[src/rtl/deser7_sync_pkg.sv]
// Shared receive-side framing constants.
// State encodings and the sync pattern, also used by the framer.
package deser7_sync_pkg;

  typedef enum logic [1:0] {
    HUNT     = 2'd0,
    DATA     = 2'd1,
    SYNC_CHK = 2'd2
  } state_e;

  localparam logic [6:0] SYNC_DEFAULT = 7'b1110101;

endpackage

[src/rtl/deser7_sync_sipo.sv]
// Serial-in shift history with enable and sync reset.
// word presents the full WIDTH-bit window including the incoming bit.
module deser7_sync_sipo #(
  parameter int WIDTH = 7
) (
  input  logic             clk,
  input  logic             rst,
  input  logic             en,
  input  logic             din,
  output logic [WIDTH-1:0] word
);

  logic [WIDTH-2:0] q_q;
  logic [WIDTH-2:0] q_d;

  assign word = {q_q, din};

  // shift one bit in on each enabled cycle
  always_comb begin
    q_d = q_q;
    if (en) q_d = word[WIDTH-2:0];
  end

  // history register
  always_ff @(posedge clk) begin
    if (rst) q_q <= '0;
    else     q_q <= q_d;
  end

endmodule

[src/rtl/deser7_sync.sv]
// Serial receive deframer: sync hunt, word assembly, flywheel.
// Lock is dropped after MISS_MAX consecutive bad syncs.
module deser7_sync
  import deser7_sync_pkg::*;
#(
  parameter int               WIDTH       = 7,
  parameter logic [WIDTH-1:0] SYNC_WORD   = WIDTH'(SYNC_DEFAULT),
  parameter int               FRAME_WORDS = 4,
  parameter int               MISS_MAX    = 2
) (
  input  logic             clk,
  input  logic             rst,
  input  logic             din,
  input  logic             din_valid,
  output logic [WIDTH-1:0] dout,
  output logic             dout_valid,
  output logic             frame_start,
  output logic             locked,
  output logic [7:0]       sync_err_cnt
);

  localparam int CW = $clog2(WIDTH + 1);
  localparam int WW = $clog2(FRAME_WORDS + 1);
  localparam int MW = $clog2(MISS_MAX + 1);

  localparam logic [CW-1:0] BIT_LAST  = CW'(WIDTH - 1);
  localparam logic [CW-1:0] FILL_MAX  = CW'(WIDTH);
  localparam logic [WW-1:0] WORD_LAST = WW'(FRAME_WORDS - 1);
  localparam logic [MW-1:0] MISS_LAST = MW'(MISS_MAX - 1);

  state_e           state_q, state_d;
  logic [CW-1:0]    fill_q, fill_d;
  logic [CW-1:0]    bit_q, bit_d;
  logic [WW-1:0]    word_q, word_d;
  logic [MW-1:0]    miss_q, miss_d;
  logic [7:0]       err_q, err_d;
  logic [WIDTH-1:0] dout_q, dout_d;
  logic             dv_q, dv_d;
  logic             fs_q, fs_d;
  logic             lock_q, lock_d;
  logic [WIDTH-1:0] nxt;

  deser7_sync_sipo #(
    .WIDTH(WIDTH)
  ) u_sipo (
    .clk  (clk),
    .rst  (rst),
    .en   (din_valid),
    .din  (din),
    .word (nxt)
  );

  // next-state, counters and registered strobes
  always_comb begin
    state_d = state_q;
    fill_d  = fill_q;
    bit_d   = bit_q;
    word_d  = word_q;
    miss_d  = miss_q;
    err_d   = err_q;
    dout_d  = dout_q;
    dv_d    = 1'b0;
    fs_d    = 1'b0;
    if (din_valid) begin
      unique case (state_q)
        HUNT: begin
          if (fill_q >= BIT_LAST && nxt == SYNC_WORD) begin
            state_d = DATA;
            bit_d   = '0;
            word_d  = '0;
            miss_d  = '0;
            fs_d    = 1'b1;
          end else if (fill_q != FILL_MAX) begin
            fill_d = fill_q + CW'(1);
          end
        end
        DATA: begin
          if (bit_q == BIT_LAST) begin
            bit_d  = '0;
            dout_d = nxt;
            dv_d   = 1'b1;
            if (word_q == WORD_LAST) begin
              word_d  = '0;
              state_d = SYNC_CHK;
            end else begin
              word_d = word_q + WW'(1);
            end
          end else begin
            bit_d = bit_q + CW'(1);
          end
        end
        SYNC_CHK: begin
          if (bit_q == BIT_LAST) begin
            bit_d = '0;
            if (nxt == SYNC_WORD) begin
              miss_d  = '0;
              fs_d    = 1'b1;
              state_d = DATA;
            end else begin
              if (err_q != 8'hFF) err_d = err_q + 8'd1;
              if (miss_q == MISS_LAST) begin
                miss_d  = '0;
                fill_d  = '0;
                state_d = HUNT;
              end else begin
                miss_d  = miss_q + MW'(1);
                fs_d    = 1'b1;
                state_d = DATA;
              end
            end
          end else begin
            bit_d = bit_q + CW'(1);
          end
        end
        default: state_d = HUNT;
      endcase
    end
    lock_d = (state_d == DATA) || (state_d == SYNC_CHK);
  end

  // state and output registers
  always_ff @(posedge clk) begin
    if (rst) begin
      state_q <= HUNT;
      fill_q  <= '0;
      bit_q   <= '0;
      word_q  <= '0;
      miss_q  <= '0;
      err_q   <= '0;
      dout_q  <= '0;
      dv_q    <= 1'b0;
      fs_q    <= 1'b0;
      lock_q  <= 1'b0;
    end else begin
      state_q <= state_d;
      fill_q  <= fill_d;
      bit_q   <= bit_d;
      word_q  <= word_d;
      miss_q  <= miss_d;
      err_q   <= err_d;
      dout_q  <= dout_d;
      dv_q    <= dv_d;
      fs_q    <= fs_d;
      lock_q  <= lock_d;
    end
  end

  assign dout         = dout_q;
  assign dout_valid   = dv_q;
  assign frame_start  = fs_q;
  assign locked       = lock_q;
  assign sync_err_cnt = err_q;

endmodule
[config.mk]
export PLATFORM = asap7
export DESIGN_NAME = deser7_sync
export DESIGN_NICKNAME = d
export VERILOG_FILES = /design/src/rtl/deser7_sync_pkg.sv /design/src/rtl/deser7_sync_sipo.sv /design/src/rtl/deser7_sync.sv
export SDC_FILE = /design/constraint.sdc
export NUM_CORES = 1
export LEC_CHECK = 0
export CORE_ASPECT_RATIO = 2
export CORE_MARGIN = 0.75
export CORE_UTILIZATION = 40
export CORNER = BC
export CTS_BUF_LIST = BUFx8_ASAP7_75t_R
export DETAILED_ROUTE_END_ITERATION = 8
export DONT_BUFFER_PORTS = 1
export SYNTH_ARGS = -nofsm -noshare
export SYNTH_HDL_FRONTEND = slang
export SYNTH_HIERARCHICAL = 1
export SYNTH_MINIMUM_KEEP_SIZE = 0
export SYNTH_SLANG_ARGS = --single-unit
[constraint.sdc]
# times in ps, capacitances in fF
create_clock -name clk -period 200 [get_ports clk]
set_input_delay 10 -clock clk [delete_from_list [all_inputs] [get_ports clk]]
set_output_delay 10 -clock clk [all_outputs]
set_load 0.5 [all_outputs]
[asap7_excerpts/config.mk]
# Some lines of asap7/config.mk
# A value set with ?= is a default, which the design's own settings replace.
export DONT_USE_CELLS          = *x1p*_ASAP7* *xp*_ASAP7*
export DONT_USE_CELLS          += SDF* ICG*
export IO_PLACER_H             ?= M4
export IO_PLACER_V             ?= M5
export PLACE_DENSITY ?= 0.60
export MIN_ROUTING_LAYER       ?= M2
export MIN_CLK_ROUTING_LAYER   ?= M4
export MAX_ROUTING_LAYER       ?= M7
[asap7_excerpts/tech.lef]
# Some lines of asap7/lef/asap7_tech_1x_201209.lef
LAYER M1
  TYPE ROUTING ;
  DIRECTION VERTICAL ;
  PITCH 0.036 ;
  WIDTH 0.018 ;
END M1
LAYER M2
  TYPE ROUTING ;
  DIRECTION HORIZONTAL ;
  WIDTH 0.018 ;
  PITCH 0.045 0.036 ;
END M2
LAYER M3
  TYPE ROUTING ;
  DIRECTION VERTICAL ;
  PITCH 0.036 ;
  WIDTH 0.018 ;
END M3
LAYER M4
  TYPE ROUTING ;
  DIRECTION HORIZONTAL ;
  PITCH 0.048 ;
  WIDTH 0.024 ;
END M4
LAYER M5
  TYPE ROUTING ;
  DIRECTION VERTICAL ;
  PITCH 0.048 ;
  WIDTH 0.024 ;
END M5
LAYER M6
  TYPE ROUTING ;
  DIRECTION HORIZONTAL ;
  PITCH 0.064 ;
  WIDTH 0.032 ;
END M6
LAYER M7
  TYPE ROUTING ;
  DIRECTION VERTICAL ;
  PITCH 0.064 ;
  WIDTH 0.032 ;
  TYPE ROUTING ;
  DIRECTION VERTICAL ;
END M7
# Some lines of asap7/lef/asap7sc7p5t_28_R_1x_220121a.lef
SITE asap7sc7p5t
  CLASS CORE ;
  SIZE 0.054 BY 0.270 ;
END asap7sc7p5t
[asap7_excerpts/setRC.tcl]
# Some lines of asap7/setRC.tcl
# kohm/um and fF/um, for estimates until the routed wires are extracted.
set_layer_rc -layer M2 -resistance 4.62311E-02 -capacitance 1.84542E-01
set_layer_rc -layer M3 -resistance 3.63251E-02 -capacitance 1.53955E-01
set_layer_rc -layer M4 -resistance 2.03083E-02 -capacitance 1.89434E-01
set_layer_rc -layer M5 -resistance 1.93005E-02 -capacitance 1.71593E-01
set_layer_rc -layer M6 -resistance 1.18619E-02 -capacitance 1.76146E-01
set_layer_rc -layer M7 -resistance 1.25311E-02 -capacitance 1.47030E-01
set_wire_rc -signal -resistance 3.23151E-02 -capacitance 1.73323E-01
set_wire_rc -clock -resistance 5.13971E-02 -capacitance 1.44549E-01
[asap7_excerpts/cells.lib]
/* Parts of the Liberty data used for synthesis and timing (excerpt, values as in the source).
   Cells: for some kinds of gate, the type with the most total area after synthesis of the first
   run. Some cells of the worst setup path after synthesis of the first run are included. Some of
   that path's arcs have their delay table, with only the index points near the path's slews and
   loads. All files have the units and conditions of the first. Other cells, attributes and tables
   are omitted. */
/* asap7/lib/NLDM/asap7sc7p5t_AO_RVT_FF_nldm_211120.lib.gz */
library (asap7sc7p5t_AO_RVT_FF_nldm_211120) {
  delay_model : table_lookup;
  capacitive_load_unit (1,ff);
  leakage_power_unit : "1pW";
  time_unit : "1ps";
  voltage_unit : "1V";
  nom_temperature : 0;
  nom_voltage : 0.77;
  operating_conditions (PVT_0P77V_0C) {
    process : 1;
    temperature : 0;
    voltage : 0.77;
  }
  lu_table_template (delay_template_7x7_x1) {
    variable_1 : input_net_transition;
    variable_2 : total_output_net_capacitance;
  }
  cell (AO21x1_ASAP7_75t_R) {
    area : 0.08748;
    pin (Y) {
      direction : output;
      function : "(A1 * A2) + (B)";
      timing () {
        related_pin : "A2";
        timing_sense : positive_unate;
        timing_type : combinational;
        cell_fall (delay_template_7x7_x1) {
          index_1 ("10, 20, 40");
          index_2 ("0.72, 1.44, 2.88");
          values ( \
            "14.8948, 17.0571, 20.8193", \
            "17.4909, 19.6835, 23.4778", \
            "21.1703, 23.4258, 27.2584" \
          );
        }
      }
    }
    pin (A1) {
      direction : input;
      capacitance : 0.620008;
      rise_capacitance : 0.620008;
      fall_capacitance : 0.611597;
    }
    pin (A2) {
      direction : input;
      capacitance : 0.634173;
      rise_capacitance : 0.634173;
      fall_capacitance : 0.634001;
    }
    pin (B) {
      direction : input;
      capacitance : 0.634463;
      rise_capacitance : 0.626818;
      fall_capacitance : 0.634463;
    }
  }
}
/* asap7/lib/NLDM/asap7sc7p5t_INVBUF_RVT_FF_nldm_220122.lib.gz */
library (asap7sc7p5t_INVBUF_RVT_FF_nldm_211120) {
  cell (INVx1_ASAP7_75t_R) {
    area : 0.04374;
    leakage_power () {
      value : 32.6162;
    }
    pin (Y) {
      direction : output;
      function : "!A";
    }
    pin (A) {
      direction : input;
      capacitance : 0.683716;
      rise_capacitance : 0.683678;
      fall_capacitance : 0.683716;
    }
  }
}
/* asap7/lib/NLDM/asap7sc7p5t_OA_RVT_FF_nldm_211120.lib.gz */
library (asap7sc7p5t_OA_RVT_FF_nldm_211120) {
  cell (OA211x2_ASAP7_75t_R) {
    area : 0.11664;
    leakage_power () {
      value : 109.87;
    }
    pin (Y) {
      direction : output;
      function : "(A1 * B * C) + (A2 * B * C)";
    }
    pin (A1) {
      direction : input;
      capacitance : 0.541166;
      rise_capacitance : 0.536639;
      fall_capacitance : 0.541166;
    }
    pin (A2) {
      direction : input;
      capacitance : 0.570419;
      rise_capacitance : 0.570067;
      fall_capacitance : 0.570419;
    }
    pin (B) {
      direction : input;
      capacitance : 0.437017;
      rise_capacitance : 0.437017;
      fall_capacitance : 0.430291;
    }
    pin (C) {
      direction : input;
      capacitance : 0.447261;
      rise_capacitance : 0.447261;
      fall_capacitance : 0.439142;
    }
  }
}
/* asap7/lib/NLDM/asap7sc7p5t_SIMPLE_RVT_FF_nldm_211120.lib.gz */
library (asap7sc7p5t_SIMPLE_RVT_FF_nldm_250407) {
  lu_table_template (delay_template_7x7) {
    variable_1 : input_net_transition;
    variable_2 : total_output_net_capacitance;
  }
  cell (NAND2x2_ASAP7_75t_R) {
    area : 0.1458;
    pin (Y) {
      direction : output;
      function : "(!A) + (!B)";
      timing () {
        related_pin : "A";
        timing_sense : negative_unate;
        timing_type : combinational;
        cell_rise (delay_template_7x7) {
          index_1 ("10, 20, 40");
          index_2 ("1.44, 2.88");
          values ( \
            "9.34862, 11.3785", \
            "12.2252, 14.6549", \
            "16.3774, 19.5022" \
          );
        }
      }
    }
    pin (A) {
      direction : input;
      capacitance : 2.09909;
      rise_capacitance : 2.09909;
      fall_capacitance : 2.03619;
    }
    pin (B) {
      direction : input;
      capacitance : 2.22176;
      rise_capacitance : 2.21795;
      fall_capacitance : 2.22176;
    }
  }
  cell (OR3x1_ASAP7_75t_R) {
    area : 0.08748;
    pin (Y) {
      direction : output;
      function : "(A) + (B) + (C)";
      timing () {
        related_pin : "C";
        timing_sense : positive_unate;
        timing_type : combinational;
        cell_fall (delay_template_7x7) {
          index_1 ("5, 10, 20");
          index_2 ("1.44, 2.88, 5.76");
          values ( \
            "22.3152, 26.5745, 33.9556", \
            "23.1986, 27.4568, 34.8433", \
            "24.8895, 29.1497, 36.5426" \
          );
        }
      }
    }
    pin (A) {
      direction : input;
      capacitance : 0.653695;
      rise_capacitance : 0.653695;
      fall_capacitance : 0.652467;
    }
    pin (B) {
      direction : input;
      capacitance : 0.613187;
      rise_capacitance : 0.60146;
      fall_capacitance : 0.613187;
    }
    pin (C) {
      direction : input;
      capacitance : 0.646268;
      rise_capacitance : 0.633163;
      fall_capacitance : 0.646268;
    }
  }
}
/* asap7/lib/NLDM/asap7sc7p5t_SEQ_RVT_FF_nldm_220123.lib */
library (asap7sc7p5t_SEQ_RVT_FF_nldm_220123) {
  lu_table_template (delay_template_7x7) {
    variable_1 : input_net_transition;
    variable_2 : total_output_net_capacitance;
  }
  cell (DFFHQNx1_ASAP7_75t_R) {
    area : 0.2916;
    leakage_power () {
      value : 150.698;
    }
    pin (QN) {
      direction : output;
      function : "IQN";
      timing () {
        related_pin : "CLK";
        timing_sense : non_unate;
        timing_type : rising_edge;
        cell_fall (delay_template_7x7) {
          index_1 ("5, 10, 20");
          index_2 ("1.44, 2.88, 5.76");
          values ( \
            "35.789, 41.5655, 50.4255", \
            "37.3171, 43.095, 51.954", \
            "40.0331, 45.8049, 54.6668" \
          );
        }
      }
    }
    pin (CLK) {
      direction : input;
      capacitance : 0.52201;
      rise_capacitance : 0.517449;
      fall_capacitance : 0.52201;
    }
    pin (D) {
      direction : input;
      capacitance : 0.62135;
      rise_capacitance : 0.62135;
      fall_capacitance : 0.619256;
    }
    ff (IQN,IQNN) {
      clocked_on : "CLK";
      next_state : "!D";
    }
  }
}
* The excerpt's cells in the synthesized netlist of the first run
** Cells by type
- DFFHQNx1 :: count 37, area 10.789 um^2
- OA211x2 :: count 19, area 2.216 um^2
- INVx1 :: count 45, area 1.968 um^2
- AO21x1 :: count 21, area 1.837 um^2
- OR3x1 :: count 6, area 0.525 um^2
- NAND2x2 :: count 2, area 0.292 um^2
- other types (23) :: count 93, area 9.390 um^2
- all cells :: count 223, area 27.017 um^2

* Cell delays on the worst setup path before layout of the first run
OpenSTA, ideal clock, no wires.
** Start of the path
- Path kind :: register to register
- Clock arrival at the launching flip-flop :: 0.0 ps
** Arc by arc
- DFFHQNx1 :: timing arc CLK->QN, edges rise->fall, slew at the input 0.0 ps, fanout 5, load 3.56 fF, cell delay 42.1 ps, output arrival 42.1 ps
- OR2x2 :: timing arc B->Y, edges fall->fall, slew at the input 27.9 ps, fanout 4, load 2.47 fF, cell delay 24.3 ps, output arrival 66.5 ps
- OR5x1 :: timing arc E->Y, edges fall->fall, slew at the input 11.0 ps, fanout 2, load 1.26 fF, cell delay 34.9 ps, output arrival 101.4 ps
- OR4x1 :: timing arc D->Y, edges fall->fall, slew at the input 14.4 ps, fanout 2, load 1.27 fF, cell delay 29.1 ps, output arrival 130.5 ps
- AO21x1 :: timing arc A2->Y, edges fall->fall, slew at the input 12.8 ps, fanout 2, load 1.33 fF, cell delay 17.5 ps, output arrival 148.0 ps
- OR3x1 :: timing arc C->Y, edges fall->fall, slew at the input 10.1 ps, fanout 1, load 2.04 fF, cell delay 25.0 ps, output arrival 172.9 ps
- NAND2x2 :: timing arc A->Y, edges fall->rise, slew at the input 15.0 ps, fanout 1, load 0.62 fF, cell delay 9.5 ps, output arrival 182.4 ps
** At the end point
- Arrival :: 182.4 ps
- Required time :: 184.6 ps
- Slack :: 2.2 ps

==> impl_metrics.py, run 1 <==
metrics = {
    "outcome": {
        "outcome": "complete, no violations",
    },
    "place": {
        "dp_hpwl_um": 388,
        "gp_congestion": 0.507,
        "placed_area_um2": 29.8,
        "io_buffers": 0,
        "place_ws_ps": 7.51,
    },
    "layout": {
        "syn_to_final_growth_pct": 16.3,
        "diodes": 0,
        "fillers": 358,
        "final_area_um2": 31.4,
        "layout-drive-gt1-share_pct": 32.8,
        "fin_nets": 244,
    },
    "worst_setup_path": {
        "cp_max_fo": 4,
        "crit_arrival_ps": 219,
        "end_kind": "flip-flop",
        "worst_ep_required_time_ps": 229,
        "crit_type": "flip-flop to flip-flop",
        "cp-start-kind": "flip-flop",
    },
    "synth": {
        "yosysWarnings": 33,
        "synth_top_area_cell": "DFFHQNx1",
        "ys_seq_elements": 37,
        "syn_inst": 223,
        "synth_top_cell_area_share_pct": 39.9,
        "synthFlopType": "DFFHQNx1",
        "synth_fp_nets": 227,
        "synthArstFlopShare_pct": 0,
        "synth.avg_cell_area_um2": 0.121,
        "ys_seq_area_share_pct": 39.9,
        "synth_area_um2": 27.0,
        "synthTopCellsByArea": "DFFHQNx1 40%, OA211x2 8.2%, INVx1 7.3%, AO21x1 6.8%, AND3x1 4.2%",
        "yosysUniqueCellTypes": 29,
    },
    "drt": {
        "vias_per_cell": 5.90,
        "route.m4.wl_um": 30,
        "ant_nets": 0,
        "route.m3.wl_um": 299,
        "post-route-drc-count": 0,
        "wire_per_inst_um": 1.59,
        "wl_m2_um": 169,
        "firstDrtPassIters": 2,
        "dr_total_vias": 1917,
        "top_layer": "M5",
        "totalWireLength_um": 518,
        "initialDrtViolationCount": 11,
    },
    "clocking": {
        "htreeDepth": 2,
        "ctsResizeCount": 0,
        "cts_hold_buf": 6,
        "clock-root-buffer": "BUFx8",
        "cts-buffers-inserted": 5,
        "post-cts-setup-buffer-count": 0,
        "cts_sinks": 37,
        "cts_tree": "built",
        "clock_path_buffers": 2,
        "clk_pin_slew_ps": 12,
        "clk_latency_ps": 37,
    },
    "run": {
        "drv_cap": 0,
    },
    "floorplan": {
        "fp.dieArea_um2": 95.9,
        "coreArea_um2": 65.5,
        "die_h_um": 13.1,
        "start_util_pct": 41.2,
        "ioPinCount": 22,
        "fp.dieW_um": 7.31,
        "fp-row-count": 42,
    },
    "global_routing": {
        "grt_max_degree": 23,
        "grt_pass1_vias": 1870,
        "grt_overflow": 0,
        "grt_usage_pct": 7.13,
        "grt_pass1_wl_um": 831,
    },
    "pwr": {
        "seq_power_share_pct": 50.9,
        "powerDensity_nw_per_um2": 17900,
        "p_sw_w": 0.000125,
        "power.internal_w": 0.000438,
        "swShare_pct": 22.3,
        "max-vdd-ir-drop_mv": 9.18,
        "p_clk_share_pct": 43.8,
        "power_frac_comb_pct": 5.3,
        "p_leak_nw": 20.6,
    },
    "timing": {
        "rsz0062_at_grt": "no",
        "worst_pin_slew_ps": 102,
        "maxSlewHeadroom_pct": 68.1,
        "max_freq_mhz": 5260,
        "clock_skew_ps": 2.26,
        "finalCriticalPeriod_ps": 190,
        "setup_viol": 0,
        "setup_ws_ps": 9.94,
        "timing.final.crit_share_pct": 95.0,
        "maxSlewViolCount": 0,
        "final.setup.tns_ps": 0,
        "final_hold_viol_count": 0,
    },
    "min_path": {
        "min_path_type": "input port to flip-flop",
    },
}
-- cells in the final DEF, fill, tap and decap left out, drive strengths merged --
master / count
AND3: 13
AOI21: 1
AND2: 12
NAND2: 13
NOR2: 8
AND4: 2
AND5: 2
AO31: 1
OR5: 4
INV: 48
OR2: 4
OR4: 4
NOR3: 1
AO21: 22
XNOR2: 2
OA21: 9
BUF: 25
DFFHQN: 37
OAI21: 1
AO32: 4
OA211: 19
OR3: 7
AOI221: 2
-- worst paths after layout --
kind / startpoint / endpoint / slack, ps / cells past startpoint
max: u_sipo/q_q[2] / locked / 10 / 7
min: din_valid / bit_q[2] / 1 / 3
max reg2reg: u_sipo/q_q[2] / locked / 10 / 7
min reg2reg: miss_q[1] / miss_q[1] / 38 / 1
-- Yosys cell counts (4+ instances only) --
cell type  count
INVx1         45
DFFHQNx1      37
AO21x1        21
OA211x2       19
AND3x1        13
AND2x2        12
NAND2x1       11
OA21x2         9
NOR2x1         8
OR3x1          6
BUFx2          5
AO32x1         4
OR2x2          4
OR4x1          4
OR5x1          4
-- logic make-up (layout without fill, tap and decap cells) --
family	Yosys count	count (layout)	share of synthesized area, %
flip-flops	37	37	39.9
AND/OR/NAND/NOR	70	70	24.4
buffers and inverters	55	73	10.7
AO/OA/AOI/OAI	59	59	23.7
XOR/XNOR	2	2	1.19
-- sequential cells by signal (all words and copies together) (netlist names) --
signal	cells
sync_err_cnt	8
dout	7
u_sipo/q_q	6
bit_q	3
fill_q	3
word_q	3
miss_q	2
state_q	2
dout_valid	1
frame_start	1
locked	1
-- through the flow --
step	util (%)	hold slack (ps)	power [W]	std cells
4_1_cts	48.0	1.06	0.000567	325
3_5_place_dp	45.4	8.17	0.000320	311
2_1_floorplan	-	20.9	0.000321	223
3_3_place_gp	45.4	7.77	0.000320	311
6_report	48.0	1.48	0.000563	325
5_1_grt	48.0	1.43	0.000577	325
-- critical path, stage by stage (launching register included) --
cell      delay [ps]
DFFHQNx1          39
INVx1             13
INVx1              7
AND4x1            17
AO32x1            33
OA211x2           35
OR3x1             26
NAND2x2           10
-- power groups by stage --
| stage | clock network (W) | registers (W) | logic (W) |
|---|---|---|---|
| after floorplan | 0 | 0.000296 | 0.0000256 |
| after CTS | 0.000250 | 0.000287 | 0.0000296 |
| final | 0.000247 | 0.000287 | 0.0000297 |
| after global routing | 0.000259 | 0.000287 | 0.0000312 |
| after detailed placement | 0 | 0.000296 | 0.0000247 |
| after global placement | 0 | 0.000296 | 0.0000246 |
-- cell type report --
| cell class | count | area [um^2] | share of cell area, % |
|---|---|---|---|
| multi-input cells | 131 | 13.3 | 42.4 |
| flip-flops and latches | 37 | 10.8 | 34.3 |
| well taps | 84 | 2.45 | 7.80 |
| inverters | 46 | 2.07 | 6.59 |
| repair buffers | 19 | 1.57 | 5.01 |
| clock buffers | 6 | 1.05 | 3.34 |
| clock inverters | 2 | 0.160 | 0.510 |
-- routing by layer --
layer  track usage (%)  up-vias
M7                   0        -
M2                12.4     1033
M1                   -      789
M5                2.89        0
M6                   0        0
M4                2.32       18
M3                16.5       77
Note: power is estimated with default switching activity, not from simulation.
==> run 2, diff against run 1 <==
CELL_PAD_IN_SITES_DETAIL_PLACEMENT = 1   (was unset)
CELL_PAD_IN_SITES_GLOBAL_PLACEMENT = 2   (was unset)
CORE_UTILIZATION = 37   (was 40)
PLACE_DENSITY_LB_ADDON = 0.1   (was unset)
==> run 2 against run 1 <==
Against the previous run:
- wire length up 11%
- count of clock-buffer cells in the layout unchanged
- clock skew down 0.56 ps
- non-clock buffer count up 1
- combinational power about the same
- register-to-register slack about the same
- die area up 6.8%
- first-iteration DRC count rose to 4.5 times the previous value
- hold slack better by 0.97 ps
- flip-flop and latch count unchanged
- critical path type unchanged
- largest power group unchanged
- highest routed layer unchanged
==> impl_metrics.py, run 2 (synthesis results as in run 1) <==
metrics = {
    "outcome": {
        "outcome": "complete, no violations",
    },
    "timing": {
        "maxSlewViolCount": 0,
        "maxSlewHeadroom_pct": 78.0,
        "finalCriticalPeriod_ps": 191,
        "rsz0062_at_grt": "no",
        "final.setup.tns_ps": 0,
        "worst_pin_slew_ps": 70.3,
        "max_freq_mhz": 5250,
        "final_hold_viol_count": 0,
        "setup_viol": 0,
        "clock_skew_ps": 1.70,
        "timing.final.crit_share_pct": 95.3,
        "holdWs_ps": 2.45,
    },
    "drt": {
        "post-route-drc-count": 0,
        "firstDrtPassIters": 3,
        "initialDrtViolationCount": 50,
        "totalWireLength_um": 577,
        "ant_nets": 0,
        "wire_per_inst_um": 1.75,
        "dr_total_vias": 1933,
        "vias_per_cell": 5.86,
    },
    "place": {
        "dpl.cell_count": 316,
        "placed_area_um2": 30.0,
        "gp_congestion": 0.502,
        "io_buffers": 0,
        "dp_hpwl_um": 445,
    },
    "floorplan": {
        "ioPinCount": 22,
        "die_h_um": 13.6,
        "fp-row-count": 44,
        "coreArea_um2": 71.2,
        "fp.dieArea_um2": 102,
        "start_util_pct": 37.9,
        "fp.dieW_um": 7.54,
    },
    "pwr": {
        "powerDensity_nw_per_um2": 17700,
        "max-vdd-ir-drop_mv": 4.82,
        "power.total_w": 0.000562,
        "p_leak_nw": 21.0,
    },
    "min_path": {
        "min_path_type": "input port to flip-flop",
    },
    "clocking": {
        "cts_tree": "built",
        "clock-root-buffer": "BUFx8",
        "clk_latency_ps": 37,
        "clk_pin_slew_ps": 12,
        "clock_path_buffers": 2,
        "cts-buffers-inserted": 5,
        "post-cts-setup-buffer-count": 0,
        "cts_sinks": 37,
        "htreeDepth": 2,
    },
    "worst_setup_path": {
        "end_kind": "flip-flop",
        "worst_ep_required_time_ps": 229,
        "cp_max_fo": 4,
        "crit_arrival_ps": 219,
        "crit_type": "flip-flop to flip-flop",
        "cp-start-kind": "flip-flop",
    },
    "global_routing": {
        "grt_overflow": 0,
        "grt_max_degree": 16,
        "grt_pass1_vias": 2007,
        "grt_pass1_wl_um": 953,
        "grt_usage_pct": 7.63,
    },
    "layout": {
        "layout-drive-gt1-share_pct": 33.1,
        "final_area_um2": 31.7,
        "diodes": 0,
        "largest_reg_flops": 8,
        "syn_to_final_growth_pct": 17.3,
        "fin_nets": 245,
        "layout_commonest_cell": "INVx1",
        "fin_cells": 330,
        "final_cell_mix": "45 x INVx1, 37 x DFFHQNx1, 21 x AO21x1",
    },
    "run": {
        "drv_cap": 0,
    },
}
-- run 2: cell types whose count changed in the layout (fill, tap and decap cells not counted), sizes merged --
cell  change
BUF       +1
-- run 2: report_power, final --
| part | switching, W | internal [W] | leakage, nW |
|---|---|---|---|
| Sequential | 0.00000312 | 0.000284 | 6.08 |
| Clock | 0.000104 | 0.000141 | 1.03 |
| Combinational | 0.0000171 | 0.0000127 | 13.8 |
-- run 2: cell type report --
| class | count | area, um^2 |
|---|---|---|
| Tap cell | 88 | 2.57 |
| Clock inverter | 2 | 0.160 |
| Timing Repair Buffer | 20 | 1.72 |
| Sequential cell | 37 | 10.8 |
| Multi-Input combinational cell | 131 | 13.3 |
| Fill cell | 486 | 39.5 |
| Inverter | 46 | 2.07 |
| Clock buffer | 6 | 1.05 |
-- run 2: critical path, stage by stage (launching register included) --
cell	delay (ps)
DFFHQNx1	40
INVx1	14
INVx1	7
AND4x1	17
AO32x1	32
OA211x2	35
OR3x1	26
NAND2x2	10
-- run 2: worst paths after layout --
kind,slack (ps),end,start,depth (start not counted)
worst max-delay path,9,locked,u_sipo/q_q[2],7
worst max register to register,9,locked,u_sipo/q_q[2],7
worst min register to register,38,miss_q[1],miss_q[1],1
worst min-delay path,2,bit_q[2],din_valid,3
-- run 2: layer usage --
metal / share of wire (%) / track usage, % / routed length, um / up-vias
M4: 4.5 / 2.31 / 26 / 18
M5: 3.3 / 2.96 / 19 / 0
M7: 0 / 0 / 0 / -
M1: - / - / - / 791
M2: 33 / 12.0 / 188 / 1066
M3: 59 / 19.1 / 343 / 58
M6: 0 / 0 / 0 / 0
-- run 2: per-stage QoR --
step | utilization (%) | worst slack, ps
3_5_place_dp | 42.2 | 5.72
3_3_place_gp | 42.2 | 7.85
4_1_cts | 44.5 | 9.39
6_report | 44.5 | 9.39
2_1_floorplan | - | 2.21
5_1_grt | 44.5 | 2.50
-- run 2: repair_timing --
item,CTS,global route
hold buffers,6,0
endpoints found under the hold margin,16,0
resized for setup,0,0
==> run 3, diff against run 2 <==
PLACE_DENSITY_LB_ADDON = 0.08   (was 0.1)
==> run 3 against run 2 <==
Against the previous run:
- hold slack worse by 0.52 ps
- sequential power hardly changed
- power is 4.8% lower
- design area is 0.78% lower
- global-route usage is 0.15 points higher
- flip-flop and latch count stayed put
- clock skew hardly changed
- count of clock-buffer cells in the layout is 1 lower
- critical path depth stayed put
- final cell count stayed put
- core utilization is 0.35 points lower
- critical endpoint unchanged
- largest power group unchanged
- highest routed layer unchanged
==> impl_metrics.py, run 3 (synthesis results as in run 1) <==
metrics = {
    "outcome": {
        "outcome": "complete, no violations",
    },
    "layout": {
        "layout_commonest_cell": "INVx1",
        "final_util_pct": 44.1,
        "syn_to_final_growth_pct": 16.4,
        "diodes": 0,
        "final_cell_mix": "46 x INVx1, 37 x DFFHQNx1, 21 x AO21x1",
        "largest_reg_flops": 8,
        "layout-drive-gt1-share_pct": 32.6,
        "fin_cells": 330,
        "fin_nets": 245,
    },
    "timing": {
        "worst_pin_slew_ps": 84.7,
        "final_hold_viol_count": 0,
        "holdWs_ps": 1.93,
        "finalCriticalPeriod_ps": 191,
        "clock_skew_ps": 1.65,
        "rsz0062_at_grt": "no",
        "timing.final.crit_share_pct": 95.6,
        "maxSlewHeadroom_pct": 73.5,
        "max_freq_mhz": 5230,
        "maxSlewViolCount": 0,
        "final.setup.tns_ps": 0,
        "setup_viol": 0,
    },
    "floorplan": {
        "fp.dieW_um": 7.54,
        "die_h_um": 13.6,
        "ioPinCount": 22,
        "fp.dieArea_um2": 102,
        "fp-row-count": 44,
        "start_util_pct": 37.9,
        "coreArea_um2": 71.2,
    },
    "place": {
        "dp_hpwl_um": 445,
        "dpl.cell_count": 315,
        "io_buffers": 0,
        "gp_congestion": 0.506,
    },
    "worst_setup_path": {
        "cpPeakStageDelay_ps": 40,
        "end_kind": "flip-flop",
        "cp-start-kind": "flip-flop",
        "crit_type": "flip-flop to flip-flop",
        "r2r_slack_ps": 9,
        "r2r-start": "u_sipo/q_q[2]",
        "cp_max_fo": 4,
        "slowest_stage": "DFFHQNx1",
        "reg2regPathDepth": 7,
        "crit_arrival_ps": 220,
        "worst_ep_required_time_ps": 228,
        "r2r_end": "locked",
        "crit_chain": "INVx1, INVx1, AND4x1, AO32x1, OA211x2, OR3x1, NAND2x2",
        "crit_path_frequent_cell": "INVx1",
    },
    "global_routing": {
        "grt_usage_pct": 7.78,
        "grt_max_degree": 18,
        "globalRoutem2Util_pct": 13.4,
        "grtUsagem3_pct": 18.8,
        "grt_pass1_vias": 2046,
        "grt_pass1_wl_um": 973,
        "gr-max-usage-layer": "M3",
        "grt_overflow": 0,
        "m4_usage_pct": 2.11,
    },
    "min_path": {
        "hold_depth": 3,
        "holdPathEnd": "bit_q[2]",
        "min-delay-start": "din_valid",
        "min_path_type": "input port to flip-flop",
    },
    "drt": {
        "ant_nets": 0,
        "vias_per_cell": 5.90,
        "post-route-drc-count": 0,
        "wire_per_inst_um": 1.78,
        "initialDrtViolationCount": 54,
        "dr_total_vias": 1946,
        "totalWireLength_um": 587,
        "firstDrtPassIters": 2,
    },
    "pwr": {
        "power_frac_comb_pct": 5.5,
        "seq_power_share_pct": 53.7,
        "power.total_w": 0.000535,
        "p_clk_share_pct": 40.8,
        "max-vdd-ir-drop_mv": 3.79,
        "p_leak_nw": 20.6,
        "power.internal_w": 0.000414,
        "swShare_pct": 22.6,
        "powerDensity_nw_per_um2": 17000,
        "p_sw_w": 0.000121,
    },
    "clocking": {
        "clock-root-buffer": "BUFx8",
        "clock_path_buffers": 2,
        "clk_latency_ps": 36,
        "cts-buffers-inserted": 5,
        "clk_pin_slew_ps": 12,
        "cts_tree": "built",
        "cts_sinks": 37,
        "htreeDepth": 2,
    },
    "run": {
        "drv_cap": 0,
    },
}
## run 3: changes by cell type in the layout (fill, tap and decap cells not counted)
cell,previous run,this run
INVx2,0,2
BUFx2,6,7
BUFx6f,1,0
BUFx8,6,5
INVx1,45,46
INVx3,1,0
INVx4,1,0
## run 3: critical path, delay by kind of cell (launching register included)
kind	cells	cell delay [ps]
buf+inv	2	21
simple gates	3	54
flops	1	40
compound gates	2	67
## run 3: per-layer routing
layer / wire length [um] / part of all wire (%) / vias up
M4: 31 / 5.3 / 16
M2: 198 / 34 / 1064
M3: 338 / 58 / 75
M6: 0 / 0 / 0
M5: 18 / 3.1 / 0
M1: - / - / 791
M7: 0 / 0 / -
## run 3: how the worst max path moves through the flow
stage	cells after the start	to	slack (ps)	startpoint
after floorplan	6	locked	2	bit_q[2]
after global placement	7	sync_err_cnt[6]	5	u_sipo/q_q[2]
after detailed placement	7	locked	4	u_sipo/q_q[2]
after CTS	7	locked	8	u_sipo/q_q[2]
after global routing	7	locked	0.2	u_sipo/q_q[2]
final	7	locked	9	u_sipo/q_q[2]
## run 3: area by class of cell
cell class                      instances  area, um^2
Clock inverter                          3       0.160
Inverter                               46        2.07
Sequential cell                        37        10.8
Tap cell                               88        2.57
Clock buffer                            5       0.875
Fill cell                             498        39.8
Multi-Input combinational cell        131        13.3
Timing Repair Buffer                   20        1.65
## run 3: power groups by stage
| stage | Clock (W) | Sequential [W] | Combinational, W |
|---|---|---|---|
| finish | 0.000218 | 0.000287 | 0.0000295 |
| CTS | 0.000222 | 0.000287 | 0.0000298 |
| floorplan | 0 | 0.000296 | 0.0000256 |
| detailed placement | 0 | 0.000296 | 0.0000249 |
| global placement | 0 | 0.000296 | 0.0000247 |
| global route | 0.000230 | 0.000287 | 0.0000314 |
## run 3: per-stage QoR
step | instance area (um^2) | setup slack [ps]
after floorplan | 27.0 | 2.21
after global placement | 29.9 | 5.32
after detailed placement | 29.9 | 3.65
after CTS | 31.4 | 8.01
after global routing | 31.4 | 0.214
final | 31.4 | 8.80
## run 3: what timing repair did
action / in CTS / in global routing
endpoints found under the hold margin: 16 / 0
hold buffers: 7 / 0
resized for setup: 0 / 0
setup buffers: 0 / 0
setup endpoints to repair: 0 / 0
